`src/rtl/prng_pkg.sv`:
```
// Shared constants and helpers for the xorshift generator bank.
// Holds shift triples, the per-channel seed offset and the FSM state type.
package prng_pkg;
   localparam int XS32_A = 13;
   localparam int XS32_B = 17;
   localparam int XS32_C = 5;
   localparam int XS64_A = 13;
   localparam int XS64_B = 7;
   localparam int XS64_C = 17;

   localparam logic [31:0] GOLDEN_OFFSET      = 32'h9E37_79B9;
   localparam logic [63:0] ZERO_SEED_FALLBACK = 64'h1;

   typedef enum logic {S_WARM, S_RUN} prng_state_e;

   // Reset/default seed of a channel; an all-zero state would lock xorshift at zero.
   function automatic logic [63:0] chan_seed(input logic [63:0] base, input int width,
                                             input int chan);
      logic [63:0] mask;
      logic [63:0] v;
      mask = (width == 64) ? 64'hFFFF_FFFF_FFFF_FFFF : 64'h0000_0000_FFFF_FFFF;
      v    = (base ^ (64'(chan) * {32'h0, GOLDEN_OFFSET})) & mask;
      if (v == 64'h0) v = ZERO_SEED_FALLBACK;
      return v;
   endfunction
endpackage

```
`src/rtl/xorshift_step.sv`:
```
// One combinational xorshift step s -> s', shift triple chosen by WIDTH.
module xorshift_step
   import prng_pkg::*;
#(
   parameter int WIDTH = 32
) (
   input  logic [WIDTH-1:0] i_s,
   output logic [WIDTH-1:0] o_s
);
   localparam int A = (WIDTH == 64) ? XS64_A : XS32_A;
   localparam int B = (WIDTH == 64) ? XS64_B : XS32_B;
   localparam int C = (WIDTH == 64) ? XS64_C : XS32_C;

   logic [WIDTH-1:0] w_a;
   logic [WIDTH-1:0] w_b;

   assign w_a = i_s ^ (i_s << A);
   assign w_b = w_a ^ (w_a >> B);
   assign o_s = w_b ^ (w_b << C);
endmodule

```
`src/rtl/xorshift_prng_bank.sv`:
```
// Multi-channel xorshift bank with seed loading and a valid/ready stream.
// Optional warm-up phase after reset/seed is enabled by XORSHIFT_WARMUP_EN.
module xorshift_prng_bank
   import prng_pkg::*;
#(
   parameter int          WIDTH        = 32,
   parameter int          CHANNELS     = 4,
   parameter logic [63:0] DEFAULT_SEED = 64'h1A2B3C4D_5EED5EED,
   parameter int          WARMUP       = 16,
   localparam int         CW           = (CHANNELS > 1) ? $clog2(CHANNELS) : 1
) (
   input  logic                      clk,
   input  logic                      reset_n,
   input  logic                      seed_valid,
   input  logic [CW-1:0]             seed_chan,
   input  logic [WIDTH-1:0]          seed_data,
   output logic                      out_valid,
   input  logic                      out_ready,
   output logic [WIDTH*CHANNELS-1:0] out_data
);
   logic [CHANNELS-1:0][WIDTH-1:0] w_state;
   logic [CHANNELS-1:0][WIDTH-1:0] w_next;
   logic                           w_fire;
   logic                           w_step;
   logic                           w_seed_any;

   assign w_fire     = out_valid & out_ready;
   assign w_seed_any = seed_valid && (32'(seed_chan) < CHANNELS);
   assign out_data   = w_state;

   for (genvar i = 0; i < CHANNELS; i++) begin : g_ch
      localparam logic [WIDTH-1:0] RST_SEED = WIDTH'(chan_seed(DEFAULT_SEED, WIDTH, i));
      logic [WIDTH-1:0] r_s;
      logic             w_hit;

      // A seed beats a same-cycle step on its own channel only.
      assign w_hit      = seed_valid && (seed_chan == CW'(i));
      assign w_state[i] = r_s;

      xorshift_step #(.WIDTH(WIDTH)) u_step (.i_s(r_s), .o_s(w_next[i]));

      always_ff @(posedge clk or negedge reset_n) begin
         if (!reset_n)    r_s <= RST_SEED;
         else if (w_hit)  r_s <= (seed_data == '0) ? RST_SEED : seed_data;
         else if (w_step) r_s <= w_next[i];
      end
   end

`ifdef XORSHIFT_WARMUP_EN
   prng_state_e r_fsm;
   prng_state_e w_fsm_nxt;
   logic [7:0]  r_cnt;
   logic [7:0]  w_cnt_nxt;

   always_ff @(posedge clk or negedge reset_n) begin
      if (!reset_n) begin
         r_fsm <= S_WARM;
         r_cnt <= 8'h0;
      end else begin
         r_fsm <= w_fsm_nxt;
         r_cnt <= w_cnt_nxt;
      end
   end

   always_comb begin
      w_fsm_nxt = r_fsm;
      w_cnt_nxt = r_cnt;
      if (w_seed_any) begin
         w_fsm_nxt = S_WARM;
         w_cnt_nxt = 8'h0;
      end else if (r_fsm == S_WARM) begin
         if (r_cnt == 8'(WARMUP - 1)) begin
            w_fsm_nxt = S_RUN;
            w_cnt_nxt = 8'h0;
         end else begin
            w_cnt_nxt = r_cnt + 8'h1;
         end
      end
   end

   assign w_step    = (r_fsm == S_WARM) | w_fire;
   assign out_valid = (r_fsm == S_RUN);
`else
   logic r_valid;

   always_ff @(posedge clk or negedge reset_n) begin
      if (!reset_n) r_valid <= 1'b0;
      else          r_valid <= 1'b1;
   end

   assign w_step    = w_fire;
   assign out_valid = r_valid;
`endif
endmodule

```
`config.mk`:
```
export PLATFORM = asap7
export DESIGN_NAME = xorshift_prng_bank
export DESIGN_NICKNAME = d
export VERILOG_FILES = /design/src/rtl/prng_pkg.sv /design/src/rtl/xorshift_step.sv /design/src/rtl/xorshift_prng_bank.sv
export SDC_FILE = /design/constraint.sdc
export NUM_CORES = 1
export LEC_CHECK = 0
export BUFFER_PORTS_ARGS = -buffer_cell BUFx2_ASAP7_75t_R
export CAP_MARGIN = 20
export CORE_AREA = 1.2 1.2 21 21.2
export CORNER = WC
export CTS_BUF_LIST = BUFx16f_ASAP7_75t_R
export DETAILED_ROUTE_END_ITERATION = 7
export DIE_AREA = 0 0 22.2 22.4
export GPL_ROUTABILITY_DRIVEN = 1
export PLACE_DENSITY_LB_ADDON = 0.12
export SYNTH_ARGS = -nofsm -noshare
export SYNTH_HDL_FRONTEND = slang
export SYNTH_HIERARCHICAL = 1
export SYNTH_MINIMUM_KEEP_SIZE = 0
export SYNTH_SLANG_ARGS = --single-unit
```
`constraint.sdc`:
```
# times in ps, capacitances in fF
create_clock -name clk -period 460 [get_ports clk]
set_clock_uncertainty 5 [all_clocks]
set_input_delay 23 -clock clk [delete_from_list [all_inputs] [get_ports clk]]
set_output_delay 23 -clock clk [all_outputs]
set_load 2 [all_outputs]
```
; ---- After elaboration in Yosys (flattened, before gate mapping)
; Cells that the tools add are included.
[word_totals]
ff_bits = 129
input_bits = 38
output_inout_bits = 129
wordCells = 43
[classes]
n_eq_ne = 3
mux = 12
bitwise = 13
reduce_logical = 10
[op_table]
columns = operator, n
row1 = $mux W32, 12
row2 = $xor A32 B32 Y32, 8
row3 = $xor A32 B15 Y32, 4
row4 = $logic_not A32 Y1, 1
row5 = $reduce_bool A2 Y1, 4
row6 = $eq A2 B2 Y1 const B, 2
row7 = $logic_and A1 B1 Y1, 4
row8 = $eq A2 B1 Y1 const B, 1
row9 = $logic_not A2 Y1, 1
row10 = $and A1 B1 Y1, 1

; ---- Logic depth before layout (Yosys ltp)
; Gate-level depths: netlist of run 1.
[depth]
ltp_word = 5
depth_mapped = 7
ltp_nobuf = 7

; ---- Modules after synthesis
; Netlist of run 1, hierarchy kept.
[modules_own_cells]
columns = mod, instances, cells_per_inst, area_each_um2, seq_area_each_um2
row1 = xorshift_prng_bank, 1, 880, 113.520, 48.901
row2 = xorshift_step, 4, 64, 10.381, 0.000

; ---- Worst setup path before layout of run 1
; No wires, ideal clock.
[synth_path]
path_kind = register to register
from = reg g_ch[2].r_s[12]
to = reg g_ch[2].r_s[13]
setup_ps = 34.1
arrival_time_ps = 389.2
required_time_ps = 420.9
slack_ps = 31.8
path_stages_with_launch = 8
path_buffers = 0
cell_sequence = DFFASRHQNx1 INVx1 XNOR2x2 XNOR2x2 XOR2x2 AND3x1 AO21x1 OA22x2
[synth_lines]
columns = element, line
row1 = "start, declared", xorshift_prng_bank.sv:33  ; logic [WIDTH-1:0] r_s;
row2 = "start signal, assigned", xorshift_prng_bank.sv:44  ; else if (w_hit) r_s <= (seed_data == '0) ? RST_SEED : seed_data;
row3 = "start signal, assigned", xorshift_prng_bank.sv:45  ; else if (w_step) r_s <= w_next[i];

==> results of run 1 <==
[flip-flops by register name, indices dropped and copies added, names as in the netlist]
| register | count |
|---|---|
| g_ch.r_s | 128 |
| out_valid | 1 |
[power groups by stage]
stage	Sequential [mW]	Clock [mW]	Combinational, mW
finish	0.525	0.336	2.70
global placement	0.528	0	2.69
detailed placement	0.529	0	2.70
floorplan	0.523	0	2.30
global route	0.531	0.347	2.82
CTS	0.525	0.338	2.71
[cell usage after synthesis (4+ instances only)]
cell type / number / area, sq um
INVx1_ASAP7_75t_R: 193 / 8.44
XNOR2x2_ASAP7_75t_R: 164 / 26.3
DFFASRHQNx1_ASAP7_75t_R: 129 / 48.9
AND3x1_ASAP7_75t_R: 99 / 8.66
AO21x1_ASAP7_75t_R: 92 / 8.05
BUFx2_ASAP7_75t_R: 76 / 5.54
XOR2x2_ASAP7_75t_R: 60 / 9.62
OA22x2_ASAP7_75t_R: 52 / 7.58
AOI21x1_ASAP7_75t_R: 39 / 4.55
OA211x2_ASAP7_75t_R: 39 / 4.55
OA21x2_ASAP7_75t_R: 38 / 3.88
AO221x1_ASAP7_75t_R: 36 / 5.25
NAND2x1_ASAP7_75t_R: 31 / 2.71
OR2x2_ASAP7_75t_R: 26 / 2.27
XNOR2x1_ASAP7_75t_R: 24 / 4.20
XOR2x1_ASAP7_75t_R: 8 / 1.40
NOR2x1_ASAP7_75t_R: 7 / 0.612
OR4x1_ASAP7_75t_R: 7 / 0.714
AND2x2_ASAP7_75t_R: 4 / 0.350
[per-stage QoR]
step,utilization (%),power [mW]
global placement,45.6,3.22
detailed placement,45.6,3.22
finish,47.6,3.56
floorplan,-,2.82
global route,47.6,3.70
CTS,47.6,3.57
[cells in the final DEF, fill, tap and decap left out, drive strengths merged]
master / synthesis / routed
BUF: 78 / 268
INV: 193 / 207
XNOR2: 188 / 188
TIEHI: 1 / 130
DFFASRHQN: 129 / 129
AND3: 99 / 99
AO21: 92 / 92
XOR2: 68 / 68
OA22: 52 / 52
OA211: 39 / 39
AOI21: 39 / 39
OA21: 38 / 38
AO221: 36 / 36
NAND2: 31 / 31
OR2: 28 / 28
OR4: 9 / 9
NOR2: 7 / 7
AND2: 4 / 4
OR3: 2 / 2
OAI21: 1 / 1
AOI22: 1 / 1
AND4: 1 / 1
[cells by family after synthesis]
family                    after synthesis
AOI/OAI and AO/OA                     298
xor gates and xnor gates              256
buffers and inverters                 271
DFF                                   129
other                                   1
and+or+nand+nor                       181
[worst reg2reg max path, delay by kind of cell (launching register included)]
| kind | cells | stage delay (ps) |
|---|---|---|
| xor gates and xnor gates | 3 | 162 |
| DFF | 1 | 93 |
| AOI/OAI and AO/OA | 2 | 58 |
| buffers and inverters | 1 | 43 |
| and+or+nand+nor | 1 | 38 |
[metal layers]
metal | GRT usage [%] | routed length, microns
M2 | 26.5 | 1830
M3 | 23.6 | 2390
M4 | 4.21 | 520
M5 | 2.05 | 105
M6 | 0 | 0
M7 | 0 | 0
[path summary, 6_finish.rpt]
check                                 from         endpoint  depth (start not counted)
setup / recovery           g_ch[0].r_s[17]   g_ch[0].r_s[5]                          7
hold / removal                seed_data[8]   g_ch[0].r_s[8]                          3
setup reg to reg           g_ch[0].r_s[17]   g_ch[0].r_s[5]                          7
hold reg to reg            g_ch[3].r_s[13]  g_ch[3].r_s[13]                          3
max in group asynchronous          reset_n  g_ch[2].r_s[11]                          4
min in group asynchronous          reset_n  g_ch[1].r_s[13]                          3
[area by class of cell]
cell class	count	area share (%)
Clock buffer	17	2.95
Multi-Input combinational cell	735	49.6
Timing Repair Buffer	251	10.4
Inverter	193	4.59
Clock inverter	14	0.521
Tie cell	130	3.08
Tap cell	146	2.30
Sequential cell	129	26.5
[repair_timing]
action	4_1_cts	5_1_grt
gates resized for setup	0	0
hold buffers	18	0
endpoints found under the hold margin	73	0
==> impl_metrics.ini, run 1 <==
[synth]
largest_family_of_logic_cells_by_synthesized_area = XOR/XNOR gates
synthXorXnorAreaFrac_pct = 26.8
synth-async-reset-ratio_pct = 100
syn-cell-area_sq_um = 155
ys_seq_area_share_pct = 31.5
ys_dominant_reg_cell = DFFASRHQNx1_ASAP7_75t_R
synth.distinct_cells = 28
synth_seq_cells = 129
synth-adder-area-share_pct = 0
average_instance_area_after_synthesis_sq_um = 0.136
yosys_warnings = 36
post_synth_inst_count = 1136
synth-compound-area-share_pct = 22.0
synth_simple_gate_area_share_pct = 10.4

[place]
placed_area_sq_um = 177
routabilityCongestion = 0.581
dp_hpwl_microns = 3380
io_buffer_count = 166
place.detailed.instances = 1566
pre_cts_ws_ps = 34.6

[clocking]
clock-sinks = 129
clk-insertion-delay-late_ps = 85
clk_transition_reported_paths_ps = 17
ctsLongestPathBuffers = 2
ctsRootBufferMaster = BUFx16f_ASAP7_75t_R
cts.htree.levels = 4
cts_tree = built
cts-buffers-inserted = 17
post-cts-setup-buffer-count = 0

[route]
detail_route.vias_per_cell = 7.49
route.antenna.remaining_nets = 0
routed_wl_microns = 4840
via_count = 12094
first_pass_iters = 4
detail_route.wl_per_cell_microns = 3.00
initialDrtViolationCount = 358
drc = 0

[layout]
antennaDiodeCount = 0
layoutNonFillerInstCount = 1615
area_growth_syn_to_layout_pct = 19.2
count_of_nets_after_finishing = 1495
multi_input_comb_area_sq_um = 91.7
filler_cell_count = 2117
post-route-cell-area_sq_um = 185
sequential_cell_area_sq_um = 48.9
post_route_cells_drive_above_1_share_pct = 45.5

[pwr]
cellPowerDensity_mw_per_mm2 = 19300
p_clk_share_pct = 9.4
switchingPower_mw = 1.27
comb_power_share_pct = 75.8
power.static_leakage_nw = 1720
power_frac_seq_pct = 14.7
ir_worst_vdd_uv = 5170
sw_frac_of_total_pct = 35.7
p_int_mw = 2.29

[timing]
hold_slack_ps = 0.774
grt_setup_unrepaired = no
finalCritPeriodShare_pct = 94.4
timing.final.max_slew_violations = 0
maxClockFrequency_mhz = 2300
post-route-min-period_ps = 434
setup_viol_count_final = 0
postLayoutSetupSlackWorst_ps = 25.6
slew_headroom_pct = 41.4
tightestPinTransition_ps = 188
timing_hold_violations_final = 0
tns_ps = 0

[setup_path]
crit_path_max_incr_delay_ps = 93
critical_path.endpoint_type = flip-flop
required_ps = 505
cp_slowest_cell = DFFASRHQNx1_ASAP7_75t_R
timing.reg2reg.setup_slack_ps = 26
worst-setup-path-type = flip-flop to flip-flop
crit_path_max_fanout = 3
cpMostUsedCell = XNOR2x2_ASAP7_75t_R
cp_cell_sequence = INVx1 -> XNOR2x2 -> XNOR2x2 -> XNOR2x1 -> AND3x1 -> AO21x1 -> OA22x2
worst-endpoint-arrival_ps = 479
critical_path.startpoint_type = flip-flop
timing.critical_path.max_delay_family = XOR/XNOR gates
critPathBufInv = 1

[floorplan]
floorplan.core_area_sq_um = 388
floorplan.die_area_sq_um = 497
fp-row-count = 73
dieWidth_microns = 22.2
ioPinCount = 167
die_height_microns = 22.4
initial_utilization_pct = 39.9

[global_route]
grt_overflow_total = 0
grt_max_degree = 79
global_route.usage.total_pct = 11.6
global_route_wire_length_before_repair_microns = 6870
vias_in_the_first_global_route = 10529

[run_status]
outcome = completed

[worst_hold_path]
holdCritPathClass = input pin to flip-flop

[job]
number_of_maximum_capacitance_violations = 0
Power figures use the tool's default switching activity.
==> run 2: changes to the inputs <==
PLACE_DENSITY_LB_ADDON = default   (was 0.12)
SLEW_MARGIN = 10   (was default)
==> run 2 against run 1 <==
Against the previous run:
- the run now ends with setup timing unresolved
- utilization increased by 0.14 points
- global-route usage is 0.31 points lower
- worst setup slack got worse by 31 ps
- hold slack better by 2.7 ps
- combinational power hardly changed
- count of clock-buffer cells in the layout stayed put
- sequential share of layout area fell by 0.079 points
- routed wire length shrank 2.2%
- via count up 2.0%
- non-clock buffer count increased by 6
- clock power is essentially flat
- die area unchanged
- largest power group unchanged
==> impl_metrics.ini, run 2 (synthesized netlist as in run 1, its figures left out) <==
[route]
detail_route.vias_per_cell = 7.60
detailroute.wirelength.m4_microns = 547
m2Wirelength_microns = 1760
drc = 0
detail_route.wl_per_cell_microns = 2.92
routed_wl_microns = 4730
initialDrtViolationCount = 432
first_pass_iters = 5
via_count = 12332
highest-signal-layer = M6
dr_wl_m3_microns = 2290
route.antenna.remaining_nets = 0

[clocking]
ctsLongestPathBuffers = 2
cts_tree = built
cts.htree.levels = 4
clock-sinks = 129
clk_transition_reported_paths_ps = 17
cts-buffers-inserted = 17
clk-insertion-delay-late_ps = 85
ctsRootBufferMaster = BUFx16f_ASAP7_75t_R

[global_route]
global_route.usage.total_pct = 11.3
vias_in_the_first_global_route = 10420
grt_overflow_total = 0
global_route_wire_length_before_repair_microns = 6720
grt_max_degree = 72

[timing]
tns_ps = -26.0
postLayoutSetupSlackWorst_ps = -5.73
grt_setup_unrepaired = no
timing_hold_violations_final = 0
slew_headroom_pct = 26.7
maxClockFrequency_mhz = 2150
post-route-min-period_ps = 466
tightestPinTransition_ps = 235
setup_viol_count_final = 10
finalCritPeriodShare_pct = 101
timing.final.max_slew_violations = 0
hold_slack_ps = 3.44

[setup_path]
critical_path.endpoint_type = flip-flop
timing.reg2reg.setup_slack_ps = -6
critical_path.startpoint_type = flip-flop
crit_path_max_fanout = 64
crit_path_max_incr_delay_ps = 102
worstSetupEndpoint = g_ch[2].r_s[9]
cp_cell_sequence = INVx4 -> NAND2x1 -> BUFx5 -> OA211x2 -> AOI21x1
worst-setup-path-type = flip-flop to flip-flop
cp_slowest_cell = DFFASRHQNx1_ASAP7_75t_R
reg2reg_depth = 5
critPathBufInv = 2
required_ps = 500
timing.critical_path.max_delay_family = compound AO/OA/AOI/OAI gates
regToRegEndpoint = g_ch[2].r_s[9]
timing.rr.start = out_valid
worst-endpoint-arrival_ps = 506
timing.critical_path.from = out_valid
cp_num_cells = 5

[place]
place.detailed.instances = 1567
dp_hpwl_microns = 3350
io_buffer_count = 166
routabilityCongestion = 0.569
placed_area_sq_um = 177
pre_cts_ws_ps = 37.0

[layout]
leading_cell_type_in_the_layout_fill_and_taps_excluded = BUFx2_ASAP7_75t_R
largest_register_ff_count = 128
count_of_nets_after_finishing = 1501
sequential_cell_area_sq_um = 48.9
multi_input_comb_area_sq_um = 91.7
post_route_cells_drive_above_1_share_pct = 45.7
area_growth_syn_to_layout_pct = 19.5
layout.cells.most_common_list = 234 x BUFx2_ASAP7_75t_R, 194 x INVx1_ASAP7_75t_R, 164 x XNOR2x2_ASAP7_75t_R
layoutNonFillerInstCount = 1622
antennaDiodeCount = 0
finalCoreUtilization_pct = 47.7
filler_cell_count = 2134
post-route-cell-area_sq_um = 185
max_flop_register = g_ch.r_s

[pwr]
design_power_total_mw = 3.57
ir_worst_vdd_uv = 4810
cellPowerDensity_mw_per_mm2 = 19300
power.static_leakage_nw = 1730

[floorplan]
dieWidth_microns = 22.2
ioPinCount = 167
floorplan.die_area_sq_um = 497
floorplan.core_area_sq_um = 388
initial_utilization_pct = 39.9
fp-row-count = 73
die_height_microns = 22.4

[job]
number_of_maximum_capacitance_violations = 0

[run_status]
outcome = complete, but fails checks
violations = setup timing

[worst_hold_path]
holdCritPathClass = input pin to flip-flop
[run 2: per-layer routing]
metal / up-vias / global-route usage, %
M7: - / 0
M6: 0 / 0
M5: 2 / 2.28
M4: 131 / 3.89
M3: 948 / 22.2
M2: 7050 / 26.7
M1: 4201 / -
[run 2: cell type report]
class / instances / share of cell area, %
clock inverters: 15 / 0.527
tie cells: 130 / 3.07
repair buffers: 257 / 10.7
inverters: 193 / 4.58
flip-flops and latches: 129 / 26.4
clock buffers: 17 / 2.94
multi-input cells: 735 / 49.5
well taps: 146 / 2.30
[run 2: repair_timing]
action                                  CTS  global route
endpoints found under the setup margin    0             0
hold buffers                             23             0
setup buffers                             0             0
hold endpoints to repair                 70             0
[run 2: worst min-delay path by stage]
stage,startpoint,to,cells past startpoint,slack [ps]
detailed placement,reset_n,g_ch[1].r_s[27],1,41
floorplan,reset_n,g_ch[0].r_s[0],0,-25
global placement,reset_n,g_ch[3].r_s[27],1,41
finish,seed_data[20],g_ch[3].r_s[20],3,3
global route,seed_data[20],g_ch[3].r_s[20],3,3
CTS,seed_data[1],g_ch[1].r_s[1],3,0.04
[run 2: where the power goes]
group | switching, mW | internal [mW]
logic | 1.10 | 1.61
registers | 0.0481 | 0.477
clock network | 0.133 | 0.205
total | 1.28 | 2.29
[run 2: worst min-delay path, cell delays in order]
cell and delay, ps:
BUFx2_ASAP7_75t_R 23, BUFx2_ASAP7_75t_R 32, OA21x2_ASAP7_75t_R 36
==> run 3: changes to the inputs <==
CTS_BUF_LIST = default   (was BUFx16f_ASAP7_75t_R)
==> run 3 against run 2 <==
Against the previous run:
- the flow finishes with violations (hold timing)
- fmax increased by 3.2%
- non-clock buffer count increased by 61
- final cell count increased by 3.8%
- count of clock-buffer cells in the layout increased by 9
- global-route usage increased by 0.38 points
==> impl_metrics.ini, run 3 (synthesized netlist as in run 1, its figures left out) <==
[route]
route.antenna.remaining_nets = 0
initialDrtViolationCount = 417
detail_route.wl_per_cell_microns = 2.91
routed_wl_microns = 4910
detail_route.vias_per_cell = 7.48
via_count = 12583
drc = 0
first_pass_iters = 5

[layout]
layout.cells.most_common_list = 297 x BUFx2_ASAP7_75t_R, 192 x INVx1_ASAP7_75t_R, 164 x XNOR2x2_ASAP7_75t_R
antennaDiodeCount = 0
finalCoreUtilization_pct = 48.6
area_growth_syn_to_layout_pct = 21.7
post-route-cell-area_sq_um = 189
leading_cell_type_in_the_layout_fill_and_taps_excluded = BUFx2_ASAP7_75t_R
post_route_cells_drive_above_1_share_pct = 48.0
largest_register_ff_count = 128
max_flop_register = g_ch.r_s
count_of_nets_after_finishing = 1562

[setup_path]
crit_path_max_fanout = 64
timing.reg2reg.setup_slack_ps = 9
reg2reg_depth = 6
worstSetupEndpoint = g_ch[3].r_s[4]
timing.critical_path.from = out_valid
critical_path.endpoint_type = flip-flop
required_ps = 551
regToRegEndpoint = g_ch[3].r_s[4]
worst-setup-path-type = flip-flop to flip-flop
timing.rr.start = out_valid
critical_path.startpoint_type = flip-flop
worst-endpoint-arrival_ps = 542

[timing]
finalCritPeriodShare_pct = 98.1
hold_slack_ps = -0.176
timing_hold_violations_final = 1
tightestPinTransition_ps = 222
maxClockFrequency_mhz = 2220
setup_viol_count_final = 0
post-route-min-period_ps = 451
slew_headroom_pct = 30.5
grt_setup_unrepaired = yes
timing.final.max_slew_violations = 0

[clocking]
cts.htree.levels = 4
ctsRootBufferMaster = BUFx4_ASAP7_75t_R
ctsLongestPathBuffers = 2
post-cts-setup-buffer-count = 0
clk-insertion-delay-late_ps = 129
cts-buffers-inserted = 17
clk_transition_reported_paths_ps = 24
clock-sinks = 129
cts_tree = built

[floorplan]
fp-row-count = 73
die_height_microns = 22.4
dieWidth_microns = 22.2
floorplan.die_area_sq_um = 497
initial_utilization_pct = 39.9
ioPinCount = 167
floorplan.core_area_sq_um = 388

[place]
routabilityCongestion = 0.569
io_buffer_count = 166
placed_area_sq_um = 177
dp_hpwl_microns = 3350

[worst_hold_path]
holdCritPathClass = input pin to flip-flop

[pwr]
power.static_leakage_nw = 1760
cellPowerDensity_mw_per_mm2 = 18800
ir_worst_vdd_uv = 4340

[global_route]
global_route.usage.total_pct = 11.6
global_route_wire_length_before_repair_microns = 6920
vias_in_the_first_global_route = 10741
grt_max_degree = 72
grt_overflow_total = 0

[run_status]
outcome = complete, but fails checks
violations = hold timing

[job]
number_of_maximum_capacitance_violations = 0
==> run 3: worst max-delay path, stage by stage, from the launching register on <==
cell and delay (ps):
DFFASRHQNx1_ASAP7_75t_R 98, INVx4_ASAP7_75t_R 40, NAND2x1_ASAP7_75t_R 45, BUFx6f_ASAP7_75t_R 60
AO221x1_ASAP7_75t_R 71, OA21x2_ASAP7_75t_R 33, BUFx2_ASAP7_75t_R 25
==> run 3: layout make-up <==
cell class                 count  area, sq um
clock buffer                  26         4.86
inverter                     193         8.49
multi-input combinational    735         91.7
clock inverter                 6        0.481
tie                          130         5.69
sequential                   129         48.9
timing repair buffer         318         24.3
fill                        2156          200
tap                          146         4.26
==> run 3: worst min path at each step <==
stage          depth (start not counted)  slack (ps)         endpoint     startpoint
2_1_floorplan                          0         -25   g_ch[0].r_s[0]        reset_n
3_3_place_gp                           1          41  g_ch[3].r_s[27]        reset_n
4_1_cts                                5         0.2   g_ch[3].r_s[7]   seed_data[7]
3_5_place_dp                           1          41  g_ch[1].r_s[27]        reset_n
6_report                               4        -0.2  g_ch[2].r_s[19]  seed_data[19]
5_1_grt                                4         0.9   g_ch[1].r_s[2]   seed_data[2]
==> run 3: routing by layer <==
| metal | global-route usage (%) | wire, microns |
|---|---|---|
| M2 | 27.5 | 1770 |
| M3 | 22.8 | 2340 |
| M4 | 4.45 | 661 |
| M5 | 2.16 | 126 |
| M6 | 0 | 0 |
| M7 | 0 | 0 |
==> run 3: what timing repair did <==
item,in CTS,in global routing
hold buffers,79,5
endpoints found under the hold margin,209,7
endpoints found under the setup margin,0,3
==> run 3: metrics by stage <==
| stage | hold slack, ps | setup WS (ps) | std cells | power (mW) | setup TNS, ps |
|---|---|---|---|---|---|
| CTS | 0.250 | 13.5 | 1678 | 3.54 | 0 |
| global route | 0.874 | -5.83 | 1683 | 3.67 | -8.24 |
| global placement | 41.1 | 35.8 | 1567 | 3.22 | 0 |
| detailed placement | 41.0 | 37.0 | 1567 | 3.22 | 0 |
| floorplan | -24.8 | 31.8 | 1265 | 2.82 | 0 |
| finish | -0.176 | 8.73 | 1683 | 3.54 | 0 |
==> run 3: power by group <==
group / leakage [nW] / switching [mW] / total [mW] / internal, mW
Clock: 106 / 0.119 / 0.292 / 0.173
Combinational: 1340 / 1.10 / 2.73 / 1.62
Sequential: 319 / 0.0480 / 0.523 / 0.475
Total: 1760 / 1.27 / 3.54 / 2.27
